**src/rtl/reg_bank_arbiter.sv**
```systemverilog
// Register bank shared by two requesters over a req/done handshake.
// Round-robin pointer picks the winner when both request in IDLE.
module reg_bank_arbiter #(
  parameter int WIDTH = 8,
  parameter int DEPTH = 4,
  parameter int AW    = 2
) (
  input  logic                   clk,
  input  logic                   rst_n,
  input  logic                   req_a,
  input  logic                   we_a,
  input  logic [AW-1:0]          addr_a,
  input  logic [WIDTH-1:0]       wdata_a,
  output logic                   gnt_a,
  output logic                   done_a,
  input  logic                   req_b,
  input  logic                   we_b,
  input  logic [AW-1:0]          addr_b,
  input  logic [WIDTH-1:0]       wdata_b,
  output logic                   gnt_b,
  output logic                   done_b,
  output logic [WIDTH-1:0]       rdata,
  output logic [DEPTH*WIDTH-1:0] q_all
);

  typedef enum logic [1:0] {
    S_IDLE,
    S_ACCESS,
    S_DONE
  } state_t;

  state_t           state_q, state_d;
  logic             owner_q, owner_d;
  logic             ptr_q, ptr_d;
  logic [WIDTH-1:0] rdata_q, rdata_d;
  logic [WIDTH-1:0] regs_q [DEPTH];
  logic [WIDTH-1:0] regs_d [DEPTH];

  logic             sel_we;
  logic [AW-1:0]    sel_addr;
  logic [WIDTH-1:0] sel_wdata;
  logic [WIDTH-1:0] rd_val;

  // owner_q: 0 = A, 1 = B; same encoding for ptr_q
  assign sel_we    = owner_q ? we_b    : we_a;
  assign sel_addr  = owner_q ? addr_b  : addr_a;
  assign sel_wdata = owner_q ? wdata_b : wdata_a;

  // addresses beyond DEPTH match no register and read as zero
  always_comb begin
    rd_val = '0;
    for (int i = 0; i < DEPTH; i++) begin
      if (sel_addr == AW'(i)) rd_val = regs_q[i];
    end
  end

  always_comb begin
    state_d = state_q;
    owner_d = owner_q;
    ptr_d   = ptr_q;
    rdata_d = rdata_q;
    regs_d  = regs_q;
    gnt_a   = 1'b0;
    gnt_b   = 1'b0;
    done_a  = 1'b0;
    done_b  = 1'b0;
    unique case (state_q)
      S_IDLE: begin
        if (req_a && req_b) owner_d = ptr_q;
        else if (req_a)     owner_d = 1'b0;
        else if (req_b)     owner_d = 1'b1;
        if (req_a || req_b) state_d = S_ACCESS;
      end
      S_ACCESS: begin
        gnt_a = !owner_q;
        gnt_b = owner_q;
        if (sel_we) begin
          for (int i = 0; i < DEPTH; i++) begin
            if (sel_addr == AW'(i)) regs_d[i] = sel_wdata;
          end
        end else begin
          rdata_d = rd_val;
        end
        state_d = S_DONE;
      end
      S_DONE: begin
        gnt_a   = !owner_q;
        gnt_b   = owner_q;
        done_a  = !owner_q;
        done_b  = owner_q;
        ptr_d   = !owner_q;
        state_d = S_IDLE;
      end
      default: state_d = S_IDLE;
    endcase
  end

  always_ff @(posedge clk) begin
    if (!rst_n) begin
      state_q <= S_IDLE;
      owner_q <= 1'b0;
      ptr_q   <= 1'b0;
      rdata_q <= '0;
      regs_q  <= '{default: '0};
    end else begin
      state_q <= state_d;
      owner_q <= owner_d;
      ptr_q   <= ptr_d;
      rdata_q <= rdata_d;
      regs_q  <= regs_d;
    end
  end

  assign rdata = rdata_q;

  for (genvar g = 0; g < DEPTH; g++) begin : g_q
    assign q_all[g*WIDTH +: WIDTH] = regs_q[g];
  end

endmodule
```
**config.mk**
```make
export PLATFORM = ihp-sg13g2
export DESIGN_NAME = reg_bank_arbiter
export DESIGN_NICKNAME = d
export VERILOG_FILES = /design/src/rtl/reg_bank_arbiter.sv
export SDC_FILE = /design/constraint.sdc
export NUM_CORES = 1
export LEC_CHECK = 0
export BUFFER_PORTS_ARGS = -buffer_cell sg13g2_buf_2
export CORE_ASPECT_RATIO = 1.4
export CORE_MARGIN = 17
export CORE_UTILIZATION = 53
export CTS_CLUSTER_SIZE = 7
export DETAILED_ROUTE_END_ITERATION = 12
export GPL_TIMING_DRIVEN = 0
export PLACE_DENSITY = 0.81
export SYNTH_ARGS = -nofsm -noshare
export SYNTH_HDL_FRONTEND = slang
export SYNTH_SLANG_ARGS = --single-unit
```
**constraint.sdc**
```tcl
create_clock -name clk -period 1.5 [get_ports clk]
set_clock_uncertainty 0.15 [all_clocks]
set_input_delay 0.45 -clock clk [delete_from_list [all_inputs] [get_ports clk]]
set_output_delay 0.45 -clock clk [all_outputs]
set_load 0.03 [all_outputs]
```
==> run summary, run 1 <==
CTS tree: built
Critical Path, Cell by Cell: buf_8 -> buf_16 -> buf_16 -> buf_16 -> nor2_2 -> buf_8
clock slew at reported path FFs: 0.05 ns
Die Footprint: 15600 um2
area of placed instances: 5370 um2
sinks on the clock net: 44
CTS root buf: sg13g2_buf_4
placeable core region: 7740 um2
effective utilization at floorplan: 0.560
total wire length after detailed routing: 11.5 mm
Skew-Pair Late Insertion Delay: 0.22 ns
Synth area leaders: sg13g2_dfrbpq_1 (50%), sg13g2_nor3_1 (12%), sg13g2_a21oi_1 (8.0%)
Largest delay share family, worst path: buffers and inverters
Mapped Area: 4330 um2
Wirelength per Cell: 28.2 um
Worst EP arrival: 0.87 ns
# Max-Cap Violations: 0
total routing usage reported by global routing: 0.104
maximum fanout along the worst path: 7
number of hold violations in the final report: 0
Gate Count Post-Synth: 257
remaining antenna violation count after routing: 0
final worst hold slack: 0.160 ns
pin slew with the least headroom to its limit: 0.366 ns
Critical Path Source Type: flop
global placer's final weighted congestion: 0.524
number of warning messages in the yosys log: 1
Horiz. Die Dim: 110 um
I/O Pins: 70
WP data required: 0.90 ns
critical path endpoint category: primary output
leakage: 153 nW
ratio of routed vias to standard cells: 5.89
Main synth FF type: sg13g2_dfrbpq_1
number of synthesized register bits: 44
sequential fraction of the synthesis area: 0.497
number of antenna violations at the first check in global routing: 0
Synth cell types: 26
overall die height: 141 um
Setup Total Neg Slack: 0 ns
total gr overflow: 0
cell occurring most often along the worst timing path: sg13g2_buf_16
HPWL reported at the end of detailed placement: 8.76 mm
drt pass-1 iters: 4
buffering stage count on the worst path with inverters included: 5
first-iteration detailed-routing DRC count: 212
number of global-route vias before repair: 2397
max-fanout violation count: 0
number of diodes: 0
max-slew headroom at the worst pin: 0.854
DRT Metal2 WL: 6.16 mm
number of H-tree levels: 3
area overhead of the layout relative to synthesis: 37.2%
final period utilization: 0.980
drc violations: 0
final layout net count: 432
Inserted Clock Buffers: 9
worst hold-check path type: reg -> reg
number of input and output port buffers inserted: 68
Mean Syn Cell Area: 16.9 um2
setup repair after global routing missed its margin: yes
tapcells inserted: 0
routed length on Metal3: 4.32 mm
Period minus WS final: 1.47 ns
Highest Signal Layer: Metal5
largest area contributor in the synthesized netlist: sg13g2_dfrbpq_1
most frequent cells in the layout: sg13g2_buf_2 (78), sg13g2_nor3_1 (49), sg13g2_dfrbpq_1 (44), sg13g2_tiehi (44), sg13g2_a21oi_1 (37)
Slowest cell on crit path: sg13g2_dfrbpq_1
maximum buffer depth of the clock tree: 2
achievable frequency: 0.680 GHz
final setup fails: 0
most common cell after layout, fill and taps aside: sg13g2_buf_2
Hold Buf Count CTS: 0
largest net degree at the start of global routing: 9
Metal4 wire len: 955 um
portion of synthesized cell area occupied by the leading cell type: 0.497
Std-Cell Rows: 27
Worst Path Class, Setup: reg -> out
count of final max-slew check failures: 0
first-pass GRT wire length: 17.2 mm
status: finished, final reports clean
area of all placed cells without fillers: 5950 um2
fraction of layout instances using a drive strength above 1: 0.309
delay of the slowest cell on the worst path: 0.19 ns
maximum resistive drop on vdd: 4.25 mV
routed vias: 2405
Power Dens Cells: 435 nW/um2
metal layers:
metal | up-vias | track usage
Metal5 | - | 0
Metal4 | 4 | 0.00623
Metal3 | 111 | 0.136
Metal2 | 1073 | 0.298
Metal1 | 1217 | -
kinds of logic (layout without fill, tap and decap cells):
| kind of cell | count (synthesis) | count (layout) | synth area share |
|---|---|---|---|
| simple gates | 107 | 107 | 0.219 |
| compound gates | 60 | 60 | 0.138 |
| flops | 44 | 44 | 0.497 |
| buf+inv | 25 | 133 | 0.0599 |
| mux | 20 | 20 | 0.0846 |
| other cells | 1 | 44 | 0.00167 |
timing repair:
action / CTS / global route
setup endpoints to repair: 36 / 39
resized for setup: 30 / 27
gates cloned: 0 / 0
pin swaps: 3 / 5
setup buffers: 7 / 7
stage by stage:
step | utilization | worst slack, ns | instances | power [mW]
after global routing | 0.768 | -0.0339 | 408 | 2.67
final | 0.768 | 0.0294 | 408 | 2.58
after floorplan | - | 0.147 | 300 | 1.90
after CTS | 0.747 | -0.0583 | 402 | 2.57
after global placement | 0.680 | -0.0425 | 368 | 2.01
after detailed placement | 0.694 | -0.504 | 383 | 2.04
worst min-delay path, cell delays in order, from the launching register on:
cell	delay (ns)
sg13g2_dfrbpq_1	0.19
sg13g2_a21oi_1	0.05
sg13g2_nor3_1	0.04
state kept, by name (all words and copies together), names as in the netlist:
name and cells:
rdata 8, ptr_q 1, owner_q 1, state_q 2, q_all 32
final cells by class:
cell class              count  area (um2)
multi-input cells         187        1990
repair buffers             96         991
plain buffers              20         312
fillers                   347        1790
flip-flops and latches     44        2160
tie cells                  44         319
clock inverters             4        21.8
clock buffers               9         131
inverters                   4        25.4
where the power goes:
| part | internal (mW) | switching [mW] |
|---|---|---|
| clock | 0.229 | 0.267 |
| combinational | 0.187 | 0.239 |
| sequential | 1.64 | 0.0205 |
cell usage after synthesis, types with 2 or more instances:
cell type	instances
sg13g2_nand2_1	10
sg13g2_a21oi_1	38
sg13g2_buf_1	7
sg13g2_mux2_2	2
sg13g2_buf_8	3
sg13g2_dfrbpq_1	44
sg13g2_a221oi_1	8
sg13g2_buf_2	8
sg13g2_buf_4	3
sg13g2_nor3_2	2
sg13g2_nor2b_1	13
sg13g2_inv_1	4
sg13g2_nor2_1	15
sg13g2_and2_1	4
sg13g2_nor3_1	55
sg13g2_a21o_1	2
sg13g2_o21ai_1	10
sg13g2_or2_1	2
sg13g2_nand2b_1	2
sg13g2_a22oi_1	2
sg13g2_mux2_1	18
worst paths after layout:
check             from        end  slack [ns]  cells after the start
max            owner_q     done_a        0.03                      6
min          q_all[12]  q_all[12]        0.16                      2
max reg2reg    owner_q  q_all[24]        0.03                     10
min reg2reg  q_all[12]  q_all[12]        0.16                      2
Power figures use the tool's default switching activity.
==> run 2, diff against run 1 <==
==> constraint.sdc (replaced) <==
create_clock -name clk -period 1.5 [get_ports clk]
set_clock_uncertainty 0.15 [all_clocks]
set_input_delay 0.225 -clock clk [delete_from_list [all_inputs] [get_ports clk]]
set_output_delay 0.225 -clock clk [all_outputs]
set_load 0.03 [all_outputs]
==> run summary, run 2 (synthesis gave the netlist of run 1 again) <==
number of input and output port buffers inserted: 68
Metal3 Usage GRT: 0.132
most frequent cells in the layout: sg13g2_buf_2 (80), sg13g2_nor3_1 (54), sg13g2_dfrbpq_1 (44), sg13g2_tiehi (44), sg13g2_a21oi_1 (38)
most common cell after layout, fill and taps aside: sg13g2_buf_2
remaining antenna violation count after routing: 0
Inserted Clock Buffers: 9
Skew-Pair Late Insertion Delay: 0.23 ns
Worst Path Class, Setup: reg -> reg
highest-utilization routing layer at the global route stage: Metal2
worst hold-check path type: in -> reg
WP data required: 1.44 ns
ratio of routed vias to standard cells: 5.90
depth of the most critical reg-to-reg path: 10
final worst-path setup slack: 0.0511 ns
area of placed instances: 5370 um2
maximum buffer depth of the clock tree: 2
total routing usage reported by global routing: 0.102
pin slew with the least headroom to its limit: 0.388 ns
maximum fanout along the worst path: 8
max-slew headroom at the worst pin: 0.845
tapcells inserted: 0
achievable frequency: 0.690 GHz
fraction of layout instances using a drive strength above 1: 0.276
maximum resistive drop on vdd: 4.79 mV
routed vias: 2349
status: finished, final reports clean
drc violations: 0
Metal2 Use GR: 0.295
worst setup path start: owner_q
Worst setup endpoint: q_all[31]
Die Footprint: 15600 um2
total wire length after detailed routing: 11.1 mm
placeable core region: 7740 um2
Worst EP arrival: 1.39 ns
final setup fails: 0
GR Metal4 Demand/Resource: 0.00312
final design utilization: 0.733
sinks on the clock net: 44
Hold Buf Count CTS: 0
largest net degree at the start of global routing: 9
worst setup slack before clock tree synthesis: -0.279 ns
global placer's final weighted congestion: 0.524
end of the worst register-to-register path: q_all[31]
number of H-tree levels: 3
area overhead of the layout relative to synthesis: 30.9%
effective utilization at floorplan: 0.560
critical path endpoint category: flop
number of diodes: 0
Largest register FFs: 32
CTS root buf: sg13g2_buf_4
drt pass-1 iters: 4
final layout net count: 422
first-pass GRT wire length: 16.8 mm
count of final max-slew check failures: 0
overall die height: 141 um
number of global-route vias before repair: 2343
startpoint of the worst register-to-register path: owner_q
CTS tree: built
Wirelength per Cell: 27.8 um
HPWL reported at the end of detailed placement: 8.76 mm
total gr overflow: 0
I/O Pins: 70
final worst hold slack: 0.0285 ns
final period utilization: 0.966
number of antenna violations at the first check in global routing: 0
Power Dens Cells: 449 nW/um2
Std-Cell Rows: 27
first-iteration detailed-routing DRC count: 223
Setup Total Neg Slack: 0 ns
number of hold violations in the final report: 0
# Max-Cap Violations: 0
Period minus WS final: 1.45 ns
max-fanout violation count: 0
Horiz. Die Dim: 110 um
area of all placed cells without fillers: 5670 um2
Critical Path Source Type: flop
fill cell instance count of the final layout: 378
leakage: 161 nW
worst setup slack for register-to-register paths: 0.05 ns
clock slew at reported path FFs: 0.05 ns
## run 2: timing repair
action / 4_1_cts / 5_1_grt
setup buffers: 2 / 0
endpoints found under the setup margin: 35 / 25
pin swaps: 2 / 2
resized for setup: 12 / 14
gates cloned: 0 / 0
endpoints found under the hold margin: 0 / 0
## run 2: power breakdown
group          internal (mW)  switching [mW]
Clock                  0.229           0.275
Sequential              1.64          0.0205
Combinational          0.158           0.225
Total                   2.03           0.521
## run 2: cell type report
class | instances | area (um2) | share of cell area
timing repair buffer | 85 | 849 | 0.150
multi-input combinational | 187 | 1930 | 0.340
tie | 44 | 319 | 0.0563
clock inverter | 4 | 21.8 | 0.00384
clock buffer | 9 | 131 | 0.0230
sequential | 44 | 2160 | 0.380
inverter | 4 | 23.6 | 0.00416
buffer | 21 | 247 | 0.0435
## run 2: worst max-delay path: stages, from the launching register on
cell             delay (ns)
sg13g2_dfrbpq_1        0.19
sg13g2_buf_8           0.09
sg13g2_mux2_2          0.15
sg13g2_buf_8           0.08
sg13g2_buf_8           0.09
sg13g2_nand4_1         0.12
sg13g2_buf_4           0.11
sg13g2_buf_8           0.07
sg13g2_buf_4           0.09
sg13g2_nor2b_2         0.09
sg13g2_nor3_2          0.10
## run 2: layer usage
layer / up-vias / routed length [um]
Metal5: - / 0
Metal4: 0 / 913
Metal3: 91 / 4290
Metal2: 1061 / 5850
Metal1: 1197 / -
## run 2: how the worst min path moves through the flow
stage | cells after the start | startpoint | slack (ns) | to
after global routing | 3 | rst_n | 0.02 | rdata[2]
after CTS | 3 | rst_n | 0.01 | rdata[2]
after floorplan | 2 | state_q[0] | 0.18 | state_q[1]
after detailed placement | 2 | q_all[12] | 0.15 | q_all[12]
final | 3 | rst_n | 0.03 | rdata[2]
after global placement | 2 | q_all[18] | 0.14 | q_all[18]
## run 2: per-stage QoR
stage          total power, mW  cells
2_1_floorplan             1.90    300
3_3_place_gp              2.01    368
3_5_place_dp              2.04    383
4_1_cts                   2.53    398
5_1_grt                   2.63    398
6_report                  2.55    398
